## config.mk

```make
export PLATFORM = ihp-sg13g2
export DESIGN_NAME = pipeline_flow_ctrl
export DESIGN_NICKNAME = d
export VERILOG_FILES = /design/src/rtl/pipe_ctrl_pkg.sv /design/src/rtl/pipe_mc_timer.sv /design/src/rtl/pipeline_flow_ctrl.sv
export SDC_FILE = /design/constraint.sdc
export NUM_CORES = 1
export LEC_CHECK = 0
export BUFFER_PORTS_ARGS = -buffer_cell sg13g2_buf_2
export CORE_AREA = 18 18 202 187
export CTS_BUF_LIST = sg13g2_buf_4 sg13g2_buf_8
export DETAILED_ROUTE_END_ITERATION = 8
export DIE_AREA = 0 0 220 205
export PLACE_DENSITY = 0.78
export SLEW_MARGIN = 20
export SYNTH_ARGS = -nofsm -noshare
export SYNTH_HDL_FRONTEND = slang
export SYNTH_SLANG_ARGS = --single-unit
```

## constraint.sdc

```tcl
create_clock -name clk -period 3.7 [get_ports clk]
set_input_delay 0.74 -clock clk [delete_from_list [all_inputs] [get_ports clk]]
set_output_delay 0.74 -clock clk [all_outputs]
set_load 0.01 [all_outputs]
```

## src/rtl/pipe_ctrl_pkg.sv

```systemverilog
// Shared constants and types for the pipeline flow controller.
package pipe_ctrl_pkg;

    localparam int NUM_STAGES_DEF     = 5;
    localparam int REDIRECT_STAGE_DEF = 2;
    localparam int MC_LAT_W_DEF       = 4;
    localparam int CNT_W_DEF          = 32;

    // Named stage indices for the default 5-stage layout
    localparam int STG_IF  = 0;
    localparam int STG_ID  = 1;
    localparam int STG_EX  = 2;
    localparam int STG_MEM = 3;
    localparam int STG_WB  = 4;

    // One increment strobe per performance counter
    typedef struct packed {
        logic cycle;
        logic retire;
        logic stall;
        logic flush;
    } perf_inc_t;

endpackage

```

## src/rtl/pipe_mc_timer.sv

```systemverilog
// Multi-cycle op hold timer: holds the redirect stage for L cycles, then
// remembers completion until that instruction leaves the stage.
module pipe_mc_timer
    import pipe_ctrl_pkg::*;
#(
    parameter int MC_LAT_W = MC_LAT_W_DEF
) (
    input  logic                clk,
    input  logic                reset,
    input  logic                start,
    input  logic [MC_LAT_W-1:0] lat,
    input  logic                valid,
    input  logic                advance,
    output logic                hold
);

    logic [MC_LAT_W-1:0] r_cnt;
    logic                r_done;
    logic                w_trig;

    // New op only when idle and not already serviced for this instruction
    assign w_trig = start & valid & ~r_done & (lat != '0) & (r_cnt == '0);
    assign hold   = w_trig | (r_cnt != '0);

    // Countdown and done flag; done is set in the last hold cycle
    always_ff @(posedge clk) begin
        if (reset) begin
            r_cnt  <= '0;
            r_done <= 1'b0;
        end else begin
            if (r_cnt != '0)
                r_cnt <= r_cnt - MC_LAT_W'(1);
            else if (w_trig)
                r_cnt <= lat - MC_LAT_W'(1);

            if ((r_cnt == MC_LAT_W'(1)) || (w_trig && (lat == MC_LAT_W'(1))))
                r_done <= 1'b1;
            else if (advance)
                r_done <= 1'b0;
        end
    end

endmodule

```

## src/rtl/pipeline_flow_ctrl.sv

```systemverilog
// Central stall/flush/valid controller for an N-stage in-order pipeline.
module pipeline_flow_ctrl
    import pipe_ctrl_pkg::*;
#(
    parameter int NUM_STAGES     = NUM_STAGES_DEF,
    parameter int REDIRECT_STAGE = REDIRECT_STAGE_DEF,
    parameter int MC_LAT_W       = MC_LAT_W_DEF,
    parameter int CNT_W          = CNT_W_DEF
) (
    input  logic                  clk,
    input  logic                  reset,
    input  logic                  fetch_valid_i,
    input  logic [NUM_STAGES-1:0] stall_req_i,
    input  logic                  redirect_i,
    input  logic                  mc_start_i,
    input  logic [MC_LAT_W-1:0]   mc_lat_i,
    output logic                  pc_en_o,
    output logic [NUM_STAGES-1:0] stage_en_o,
    output logic [NUM_STAGES-1:0] stage_flush_o,
    output logic [NUM_STAGES-1:0] stage_valid_o,
    output logic                  mc_busy_o,
    output logic                  retire_o,
    output logic [CNT_W-1:0]      perf_cycles_o,
    output logic [CNT_W-1:0]      perf_retired_o,
    output logic [CNT_W-1:0]      perf_stall_o,
    output logic [CNT_W-1:0]      perf_flush_o
);

    localparam int R = REDIRECT_STAGE;

    logic [NUM_STAGES-1:1] r_valid;
    logic [NUM_STAGES-1:0] w_v;
    logic [NUM_STAGES-1:0] w_req_hi;
    logic [NUM_STAGES-1:0] w_eff;
    logic [NUM_STAGES-1:0] w_held;
    logic [NUM_STAGES-1:0] w_en;
    logic [NUM_STAGES-1:0] w_flush;
    logic                  w_mc_hold;
    logic                  w_redir_acc;
    logic                  w_pc_en;
    logic                  w_advance;
    perf_inc_t             w_inc;
    logic [CNT_W-1:0]      r_cycles, r_retired, r_stall, r_flush;

    assign w_v = {r_valid, fetch_valid_i};

    // Requests at or below the redirect stage; these decide whether the redirect is taken
    always_comb begin
        w_req_hi = '0;
        for (int s = R; s < NUM_STAGES; s++)
            w_req_hi[s] = (stall_req_i[s] & w_v[s]) | ((s == R) & w_mc_hold);
    end

    assign w_redir_acc = redirect_i & w_v[R] & ~(|w_req_hi);

    // Younger-stage requests are masked by an accepted redirect
    always_comb begin
        w_eff = w_req_hi;
        for (int s = 0; s < R; s++)
            w_eff[s] = stall_req_i[s] & w_v[s] & ~w_redir_acc;
    end

    assign w_pc_en = ~w_held[0] | w_redir_acc;

    genvar gs;
    generate
        for (gs = 0; gs < NUM_STAGES; gs++) begin : g_stage
            // A hold anywhere downstream freezes this stage too
            assign w_held[gs] = |(w_eff >> gs);
            if (gs == STG_IF) begin : g_fetch
                assign w_en[gs]    = w_pc_en;
                assign w_flush[gs] = 1'b0;
            end else begin : g_body
                assign w_en[gs]    = ~w_held[gs];
                assign w_flush[gs] = w_en[gs] & (w_held[gs-1] | (w_redir_acc & (gs <= R)));
            end
        end
    endgenerate

    // Per-stage valid: hold, insert bubble, or take the upstream valid
    always_ff @(posedge clk) begin
        if (reset) begin
            r_valid <= '0;
        end else begin
            for (int s = 1; s < NUM_STAGES; s++) begin
                if (!w_held[s])
                    r_valid[s] <= w_flush[s] ? 1'b0 : w_v[s-1];
            end
        end
    end

    assign w_advance = w_en[R+1] & ~w_held[R];

    pipe_mc_timer #(.MC_LAT_W(MC_LAT_W)) u_mc_timer (
        .clk     (clk),
        .reset   (reset),
        .start   (mc_start_i),
        .lat     (mc_lat_i),
        .valid   (w_v[R]),
        .advance (w_advance),
        .hold    (w_mc_hold)
    );

    assign w_inc.cycle  = 1'b1;
    assign w_inc.retire = r_valid[NUM_STAGES-1];
    assign w_inc.stall  = w_held[0];
    assign w_inc.flush  = w_redir_acc;

    // Free-running performance counters, wrap naturally
    always_ff @(posedge clk) begin
        if (reset) begin
            r_cycles  <= '0;
            r_retired <= '0;
            r_stall   <= '0;
            r_flush   <= '0;
        end else begin
            r_cycles  <= r_cycles  + CNT_W'(w_inc.cycle);
            r_retired <= r_retired + CNT_W'(w_inc.retire);
            r_stall   <= r_stall   + CNT_W'(w_inc.stall);
            r_flush   <= r_flush   + CNT_W'(w_inc.flush);
        end
    end

    assign pc_en_o        = w_pc_en;
    assign stage_en_o     = w_en;
    assign stage_flush_o  = w_flush;
    assign stage_valid_o  = w_v;
    assign mc_busy_o      = w_mc_hold;
    assign retire_o       = r_valid[NUM_STAGES-1];
    assign perf_cycles_o  = r_cycles;
    assign perf_retired_o = r_retired;
    assign perf_stall_o   = r_stall;
    assign perf_flush_o   = r_flush;

endmodule

```

==> reports/metrics.cfg, run 1 <==
[global_routing]
grt_first_pass_wirelength_microns = 42270
antenna_found_initial = 0
overflow = 0
grt_use_metal3_pct = 12.42
metal4_usage_pct = 0.2245
use_metal2_pct = 19.93
track_usage_pct = 7.938
grt_pass1_vias = 6366
grt_max_degree = 17
busiest_layer = Metal2

[layout]
layout_common_cells = buf_2, dfrbpq_1, tiehi
final_core_util_pct = 55.56
fillCellCount = 1684
seq_area_sq_um = 6711
multi_input_area_sq_um = 6105
fin_nets = 1161
drive_above_1_share_pct = 18.54
antenna_cells = 0
area_growth_pct = 25.09
final_cell_area_sq_um = 16940
final_common_cell = buf_2

[setup_path]
crit_path_start_kind = input pin
crit_start = stall_req_i[4]
worstPathCellList = buf_2 -> nand2_1 -> nand2_1 -> inv_1 -> nand3_1 -> nor3_1 -> buf_1 -> buf_1 -> buf_2
rr_endpoint = perf_stall_o[13]
slowest_stage = nand3_1
r2r_cells = 10
worst-r2r-setup-slack_ns = 1.79
rr_startpoint = r_valid[4]
worstSetupPathType = input pin to output pin
worstSetupEndpoint = pc_en_o
crit_fanout = 8
critPathArrivalTime_ns = 2.03
crit_required_ns = 2.96
crit_path_end_kind = output pin
critPathMaxStageDelay_ns = 0.23

[floorplan]
core_region_area_sq_um = 30500
pin_count = 160
die_h_microns = 205
nWellTaps = 0
die_x_microns = 220
die-area_sq_um = 45100
fp-row-count = 44
initial_core_util_pct = 44.42

[routing]
via_per_inst = 5.488
drtIter0Drc = 356
vias = 6333
antenna_left = 0
drt_wl_total_microns = 26800
drc = 0
wire_per_inst_microns = 23.23
dr.pass1.iters = 4

[sta]
fanout_violations = 1
relSlewSlack_pct = 78.53
hold_viol = 0
finalSetupTns_ns = 0
setup_viol = 0
tightest_slew_ns = 0.5384
drv_slew = 0
worst_slack_ns = 0.9324
post-route-min-period_ns = 2.768
finalCritPeriodShare_pct = 74.80
worst_clock_skew_ns = 0.007478
fmaxAchievable_mhz = 361.3
rsz0062_at_grt = false

[power]
p_int_mw = 3.236
switching_share_pct = 21.76
powerDensity_nw_per_um2 = 244.1
p_switching_mw = 0.9003
power.total_mw = 4.137
ir_worst_vdd_mv = 2.754
clockPowerShare_pct = 35.2
power_leakage_nw = 934.1
seqPwrFrac_pct = 50.8
comb_power_share_pct = 14.0

[logic_synthesis]
ys_seq_elements = 137
synth_compound_area_share_pct = 6.201
syn_avg_cell_area_sq_um = 16.48
synthMuxAreaShare_pct = 4.018
syn_inst = 822
synth.yosys.warnings = 1
synth_cell_types = 32
synth_xor_area_share_pct = 6.643
synth_seq_area_share_pct = 49.54
synth_area_sq_um = 13550
yosys.area_share.simple_pct = 28.21
synth_comb_area_leader = simple AND/OR/NAND/NOR gates

[clock_network]
cts_root_buffer = buf_8
htree_levels = 5
cts_tree = built
cts_buffers = 49
cts_hold_buffers = 0
clk_pin_slew_ns = 0.03
clk_latency_ns = 0.30
post_cts_resized = 0
clockBufferDepth = 3
cts.sinks = 137
cts_post_setup_buffers_inserted = 0

[place]
io_buffers = 158
pre_cts_slack_ns = 0.8946
hpwl_microns = 20780
placed_cell_area_sq_um = 15740
gp_congestion = 0.5643

[run]
cap_violations = 0

[run_status]
status = finished with violations
violations = max-fanout violations

[hold_path]
min_path_type = register to register

==> per-layer routing <==
| layer | vias to the layer above | wire length [microns] | share of wire (%) |
|---|---|---|---|
| Metal1 | 3468 | - | - |
| Metal2 | 2758 | 14540 | 54 |
| Metal4 | 2 | 553 | 2.1 |
| Metal5 | - | 2 | 0.0075 |
| Metal3 | 105 | 11710 | 44 |
==> through the flow <==
step / hold slack (ns) / cells
after detailed placement: 0.2942 / 1096
after global placement: 0.2954 / 1096
final: 0.3076 / 1154
after floorplan: 0.2754 / 958
after CTS: 0.3027 / 1154
after global routing: 0.3174 / 1154
==> cells by family after synthesis <==
family          after synthesis
xor+xnor                     62
mux                          30
compound gates               92
flops                       137
simple gates                405
buf+inv                      94
other cells                   2
==> final cells by class <==
cell class | instances | share of cell area, %
Clock inverter | 9 | 0.2891
Inverter | 28 | 0.8995
Clock buffer | 49 | 6.821
Sequential cell | 137 | 39.61
Tie cell | 138 | 5.911
Timing Repair Buffer | 204 | 10.44
Multi-Input combinational cell | 589 | 36.03
==> worst max-delay path, delay by kind of cell <==
kind                   cells  cell delay [ns]
buffers and inverters      5             0.69
and+or+nand+nor            4             0.60
==> sequential cells by signal, summed over array words and instances (netlist names) <==
name               count
u_mc_timer.r_cnt       4
perf_flush_o          32
r_valid                4
perf_retired_o        32
perf_stall_o          32
perf_cycles_o         32
u_mc_timer.r_done      1
==> worst min-delay path by stage <==
stage               depth (start not counted)           endpoint               from
finish                                      2  u_mc_timer.r_done  u_mc_timer.r_done
global route                                2  u_mc_timer.r_done  u_mc_timer.r_done
CTS                                         2  u_mc_timer.r_done  u_mc_timer.r_done
detailed placement                          2  u_mc_timer.r_done  u_mc_timer.r_done
global placement                            2  u_mc_timer.r_done  u_mc_timer.r_done
floorplan                                   2  u_mc_timer.r_done  u_mc_timer.r_done
==> power by group through the flow <==
stage | clock network [mW] | logic (mW) | registers (mW)
final | 1.46 | 0.577 | 2.10
after global routing | 1.55 | 0.641 | 2.11
after global placement | 0 | 0.564 | 2.12
after detailed placement | 0 | 0.580 | 2.12
after floorplan | 0 | 0.413 | 2.11
after CTS | 1.48 | 0.581 | 2.10
==> cells in the mapped netlist <==
library cell  number  share of area [%]
nand2_2            1              0.080
or2_1              2               0.13
nor2b_1           31                2.1
or3_1             27                2.5
tiehi              1              0.054
o21ai_1           41                2.7
nand2_1           48                2.6
nor4_2             3               0.48
a21oi_1           49                3.3
nor2_2             2               0.16
a21o_1             1              0.094
nor4_1            23                1.8
nand2b_1           4               0.27
nor2_1           104                5.6
nand3b_1           7               0.66
mux2_1            30                4.0
inv_1             28                1.1
buf_8              1               0.17
and4_1            17                1.8
buf_1             43                2.3
buf_2             17                1.1
and3_1            10               0.94
a22oi_1            1              0.080
nor3_1            25                1.7
xor2_1            30                3.2
tielo              1              0.054
dfrbpq_1         137                 50
xnor2_1           32                3.4
and2_1            16                1.1
nand3_1           38                2.5
nand4_1           47                3.8
buf_4              5               0.54
(Power assumes the default switching activity.)
==> inputs of run 2 (changes only) <==
==> constraint.sdc (replaced) <==
create_clock -name clk -period 2.6 [get_ports clk]
set_input_delay 0.52 -clock clk [delete_from_list [all_inputs] [get_ports clk]]
set_output_delay 0.52 -clock clk [all_outputs]
set_load 0.01 [all_outputs]
==> run 2 against run 1 <==
Effect of this change: the flow still finishes with violations (max-fanout violations); count of clock-buffer cells in the layout unchanged; hold slack got worse by 0.0069 ns; sequential cell count unchanged; power increased by 43%; routed wire length decreased by 0.35%; sequential share of layout area decreased by 0.068 points; combinational power increased by 45%; via count increased by 1.1%; critical endpoint is now stage_en_o[0]; highest routed layer is now Metal4.
==> reports/metrics.cfg, run 2 (same netlist as run 1, synthesis figures left out) <==
[sta]
worst_clock_skew_ns = 0.007620  ; +0.0001419 ns
fanout_violations = 1  ; unchanged
drv_slew = 0  ; unchanged
tightest_slew_ns = 0.4911  ; -0.04731 ns
setup_viol = 0  ; unchanged
relSlewSlack_pct = 80.41  ; +1.9 points
fmaxAchievable_mhz = 460.8
finalSetupTns_ns = 0  ; unchanged
rsz0062_at_grt = false
hold_viol = 0  ; unchanged
worst_slack_ns = 0.4297  ; -0.5027 ns
finalCritPeriodShare_pct = 83.47
post-route-min-period_ns = 2.170

[hold_path]
min_path_type = register to register

[floorplan]
die_x_microns = 220  ; unchanged
die_h_microns = 205  ; unchanged
core_region_area_sq_um = 30500  ; unchanged
die-area_sq_um = 45100  ; unchanged
pin_count = 160  ; unchanged
nWellTaps = 0  ; unchanged
initial_core_util_pct = 44.42  ; unchanged
fp-row-count = 44  ; unchanged

[routing]
via_per_inst = 5.529  ; +0.76%
vias = 6403  ; +1.1%
drt_wl_total_microns = 26710  ; -0.35%
dr.pass1.iters = 4  ; unchanged
antenna_left = 0  ; unchanged
wire_per_inst_microns = 23.07  ; -0.69%
drc = 0  ; unchanged
drtIter0Drc = 246  ; -31%

[run_status]
violations = max-fanout violations
status = finished with violations

[global_routing]
track_usage_pct = 7.869  ; -0.069 points
antenna_found_initial = 0  ; unchanged
grt_max_degree = 17  ; unchanged
grt_pass1_vias = 6464  ; +1.5%
overflow = 0  ; unchanged
grt_first_pass_wirelength_microns = 42330  ; +0.13%

[power]
p_switching_mw = 1.305  ; +45%
p_int_mw = 4.601  ; +42%
seqPwrFrac_pct = 50.6  ; -0.2 points
ir_worst_vdd_mv = 5.103  ; +85%
powerDensity_nw_per_um2 = 348.0  ; +43%
comb_power_share_pct = 14.2  ; +0.2 points
switching_share_pct = 22.09  ; +0.32 points
power_leakage_nw = 930.2  ; -0.42%
clockPowerShare_pct = 35.2  ; about the same

[setup_path]
crit_fanout = 8  ; unchanged
crit_required_ns = 2.08  ; -0.88 ns
critPathArrivalTime_ns = 1.65  ; -0.38 ns
crit_path_end_kind = output pin
worstSetupPathType = input pin to output pin
crit_path_start_kind = input pin

[clock_network]
cts_post_setup_buffers_inserted = 0  ; unchanged
clockBufferDepth = 3  ; unchanged
post_cts_resized = 0  ; unchanged
htree_levels = 5  ; unchanged
cts_hold_buffers = 0  ; unchanged
cts.sinks = 137  ; unchanged
cts_tree = built
cts_root_buffer = buf_8
clk_latency_ns = 0.30  ; about the same
cts_buffers = 49  ; unchanged
clk_pin_slew_ns = 0.03  ; about the same

[layout]
layout_common_cells = buf_2, dfrbpq_1, tiehi
fin_nets = 1165  ; +0.34%
final_common_cell = buf_2
drive_above_1_share_pct = 18.48  ; -0.064 points
antenna_cells = 0  ; unchanged
area_growth_pct = 25.30
fillCellCount = 1673  ; -0.65%

[place]
hpwl_microns = 20750  ; -0.14%
io_buffers = 158  ; unchanged
pre_cts_slack_ns = 0.4165  ; -0.4781 ns
gp_congestion = 0.5816  ; +3.1%

[run]
cap_violations = 0  ; unchanged

## run 2: cell types whose count changed in the layout (fill, tap and decap cells not counted), sizes merged
cell	previous run	this run
buf	253	257
## run 2: area by class of cell
cell class                 count  area (sq um)  share of cell area, %
multi-input combinational    589          6105                  35.97
sequential                   137          6711                  39.54
inverter                      28         152.4                 0.8979
tie                          138          1002                  5.901
clock buffer                  49          1156                  6.809
clock inverter                 9         48.99                 0.2886
timing repair buffer         208          1798                  10.59
## run 2: per-layer routing
layer	wire, microns	GRT usage (%)	part of all wire [%]
Metal2	14430	19.48	54
Metal3	11960	12.69	45
Metal4	319	0.01953	1.2
Metal5	0	0	0
## run 2: worst paths after layout
kind	startpoint	to	slack (ns)	depth (start not counted)
setup reg to reg	r_valid[4]	perf_stall_o[12]	0.73	10
setup / recovery	stall_req_i[4]	stage_en_o[0]	0.43	8
hold reg to reg	u_mc_timer.r_done	u_mc_timer.r_done	0.30	2
hold / removal	u_mc_timer.r_done	u_mc_timer.r_done	0.30	2
## run 2: power groups by stage
stage          Combinational [mW]  Clock [mW]  Sequential, mW
2_1_floorplan               0.587           0            3.00
3_3_place_gp                0.818           0            3.01
3_5_place_dp                0.824           0            3.01
4_1_cts                     0.827        2.11            2.99
5_1_grt                     0.913        2.21            3.00
6_report                    0.836        2.08            2.99
## run 2: metrics by stage
stage | std cells | area (sq um) | total power, mW | hold slack [ns] | utilization (%)
floorplan | 958 | 14530 | 3.586 | 0.2754 | -
global placement | 1100 | 15770 | 3.832 | 0.2878 | 51.71
detailed placement | 1100 | 15770 | 3.838 | 0.2905 | 51.71
CTS | 1158 | 16970 | 5.925 | 0.3003 | 55.66
global route | 1158 | 16970 | 6.120 | 0.3205 | 55.66
finish | 1158 | 16970 | 5.906 | 0.3007 | 55.66
## run 2: worst max-delay path: stages
cell	delay [ns]
buf_2	0.06
nand2_1	0.07
nand2_1	0.14
inv_1	0.09
nand3_1	0.23
nor3_1	0.16
buf_1	0.23
buf_2	0.15
==> inputs of run 3 (changes only) <==
==> constraint.sdc (replaced) <==
create_clock -name clk -period 2 [get_ports clk]
set_input_delay 0.4 -clock clk [delete_from_list [all_inputs] [get_ports clk]]
set_output_delay 0.4 -clock clk [all_outputs]
set_load 0.01 [all_outputs]
==> run 3 against run 2 <==
Effect of this change: cell area is 0.33% higher; worst setup slack worse by 0.26 ns; the flow still finishes with violations (max-fanout violations); clock power is 30% higher; count of clock-buffer cells in the layout stayed put; sequential share of layout area is 0.13 points lower; critical endpoint is now stage_flush_o[3].
==> reports/metrics.cfg, run 3 (same netlist as run 1, synthesis figures left out) <==
[global_routing]
grt_pass1_vias = 6395  ; -1.1%
grt_first_pass_wirelength_microns = 41570  ; -1.8%
antenna_found_initial = 0  ; unchanged
track_usage_pct = 7.817  ; -0.052 points
overflow = 0  ; unchanged
grt_max_degree = 17  ; unchanged

[place]
hpwl_microns = 20720  ; -0.14%
gp_congestion = 0.5731  ; -1.5%
io_buffers = 158  ; unchanged
placed_cell_area_sq_um = 15820  ; +0.33%

[floorplan]
die_x_microns = 220  ; unchanged
initial_core_util_pct = 44.42  ; unchanged
fp-row-count = 44  ; unchanged
die-area_sq_um = 45100  ; unchanged
core_region_area_sq_um = 30500  ; unchanged
nWellTaps = 0  ; unchanged
pin_count = 160  ; unchanged
die_h_microns = 205  ; unchanged

[routing]
dr_wl_metal4_microns = 460  ; +44%
wl_metal3_microns = 11990  ; +0.23%
drt_wl_total_microns = 26620  ; -0.34%
wl_metal2_microns = 14170  ; -1.8%
drc = 0  ; unchanged
dr.pass1.iters = 4  ; unchanged
vias = 6286  ; -1.8%
drtIter0Drc = 311  ; +26%
via_per_inst = 5.400  ; -2.3%
wire_per_inst_microns = 22.87  ; -0.85%
antenna_left = 0  ; unchanged

[sta]
fanout_violations = 1  ; unchanged
drv_slew = 0  ; unchanged
finalCritPeriodShare_pct = 91.33
rsz0062_at_grt = false
hold_viol = 0  ; unchanged
fmaxAchievable_mhz = 547.4
setup_viol = 0  ; unchanged
finalSetupTns_ns = 0  ; unchanged
worst_clock_skew_ns = 0.01248  ; +0.004864 ns
post-route-min-period_ns = 1.827
relSlewSlack_pct = 80.77  ; +0.35 points
tightest_slew_ns = 0.4822  ; -0.008851 ns

[setup_path]
slowest_stage = or2_1
critPathMaxStageDelay_ns = 0.27  ; +0.04 ns
crit_required_ns = 1.60  ; -0.48 ns
rr_startpoint = perf_stall_o[16]
crit_path_end_kind = output pin
crit_buf_inv = 1  ; -3
worstPathCellList = nand3b_1 -> or2_1 -> and2_1 -> a21oi_1 -> buf_2
worst-r2r-setup-slack_ns = 0.34  ; -0.39 ns
critPathArrivalTime_ns = 1.43  ; -0.22 ns
worstSetupPathType = register to output pin
critical_path.top_delay_family = simple AND/OR/NAND/NOR gates
crit_fanout = 7  ; -1
rr_endpoint = perf_stall_o[27]
crit_path_start_kind = register
r2r_cells = 5  ; -5

[run]
cap_violations = 0  ; unchanged

[power]
ir_worst_vdd_mv = 5.584  ; +9.4%
powerDensity_nw_per_um2 = 453.4  ; +30%
power_leakage_nw = 928.6  ; -0.17%

[layout]
multi_input_area_sq_um = 6109  ; about the same
area_growth_pct = 25.72
layout_common_cells = buf_2, dfrbpq_1, tiehi
fin_nets = 1171  ; +0.52%
antenna_cells = 0  ; unchanged
drive_above_1_share_pct = 18.73  ; +0.25 points
final_common_cell = buf_2
final_cell_area_sq_um = 17030  ; +0.33%
seq_area_sq_um = 6711  ; unchanged
fillCellCount = 1668  ; -0.30%

[clock_network]
cts_post_setup_buffers_inserted = 0  ; unchanged
cts.sinks = 137  ; unchanged
cts_buffers = 49  ; unchanged
cts_root_buffer = buf_8
htree_levels = 5  ; unchanged
clk_latency_ns = 0.31  ; about the same
clockBufferDepth = 3  ; unchanged
cts_tree = built
clk_pin_slew_ns = 0.02  ; about the same

[hold_path]
hold_path_end = r_valid[1]
min_path_cells = 3  ; +1
min_path_type = input pin to register
min_from = fetch_valid_i

[run_status]
status = finished with violations
violations = max-fanout violations

[run 3: worst register-to-register path, stage delays in order, from the launching register on]
cell	delay [ns]
dfrbpq_1	0.23
nand3_1	0.20
nor4_1	0.32
nand3_1	0.38
nor4_1	0.22
mux2_1	0.21
[run 3: timing repair]
action | 4_1_cts | 5_1_grt
setup endpoints to repair | 0 | 4
gates resized for setup | 0 | 2
hold buffers | 0 | 0
[run 3: worst max-delay path by stage]
stage | from | end | slack (ns) | cells past startpoint
6_report | r_valid[2] | stage_flush_o[3] | 0.17 | 5
5_1_grt | r_valid[4] | stage_en_o[2] | 0.005 | 7
4_1_cts | r_valid[4] | stage_en_o[2] | 0.10 | 7
3_5_place_dp | mc_lat_i[1] | perf_stall_o[11] | 0.20 | 9
3_3_place_gp | stall_req_i[4] | perf_stall_o[27] | 0.23 | 11
2_1_floorplan | stall_req_i[4] | stage_en_o[0] | 0.32 | 9
[run 3: metal layers]
layer,vias to the layer above,track usage [%],part of all wire (%)
Metal2,2712,18.97,53
Metal1,3487,-,-
Metal5,-,0,0
Metal3,87,12.77,45
Metal4,0,0.1855,1.7
[run 3: final cells by class]
type                            instances  share of cell area, %
Inverter                               28                 0.8950
Clock buffer                           49                  6.787
Sequential cell                       137                  39.41
Multi-Input combinational cell        589                  35.87
Tie cell                              138                  5.881
Clock inverter                          9                 0.2877
Timing Repair Buffer                  214                  10.87
[run 3: report_power, final]
part           internal (mW)  switching [mW]
Sequential              3.82          0.0684
Clock                   1.80           0.894
Combinational          0.406           0.727
Total                   6.03            1.69
[run 3: through the flow]
step / instances / total power [mW] / worst slack, ns / hold slack (ns) / utilization, %
2_1_floorplan: 958 / 4.662 / 0.3210 / 0.2754 / -
3_3_place_gp: 1106 / 5.033 / 0.2293 / 0.2990 / 51.88
3_5_place_dp: 1106 / 5.048 / 0.2024 / 0.2984 / 51.88
4_1_cts: 1164 / 7.758 / 0.1009 / 0.2698 / 55.83
5_1_grt: 1164 / 8.025 / 0.004548 / 0.2311 / 55.84
6_report: 1164 / 7.721 / 0.1733 / 0.2849 / 55.84
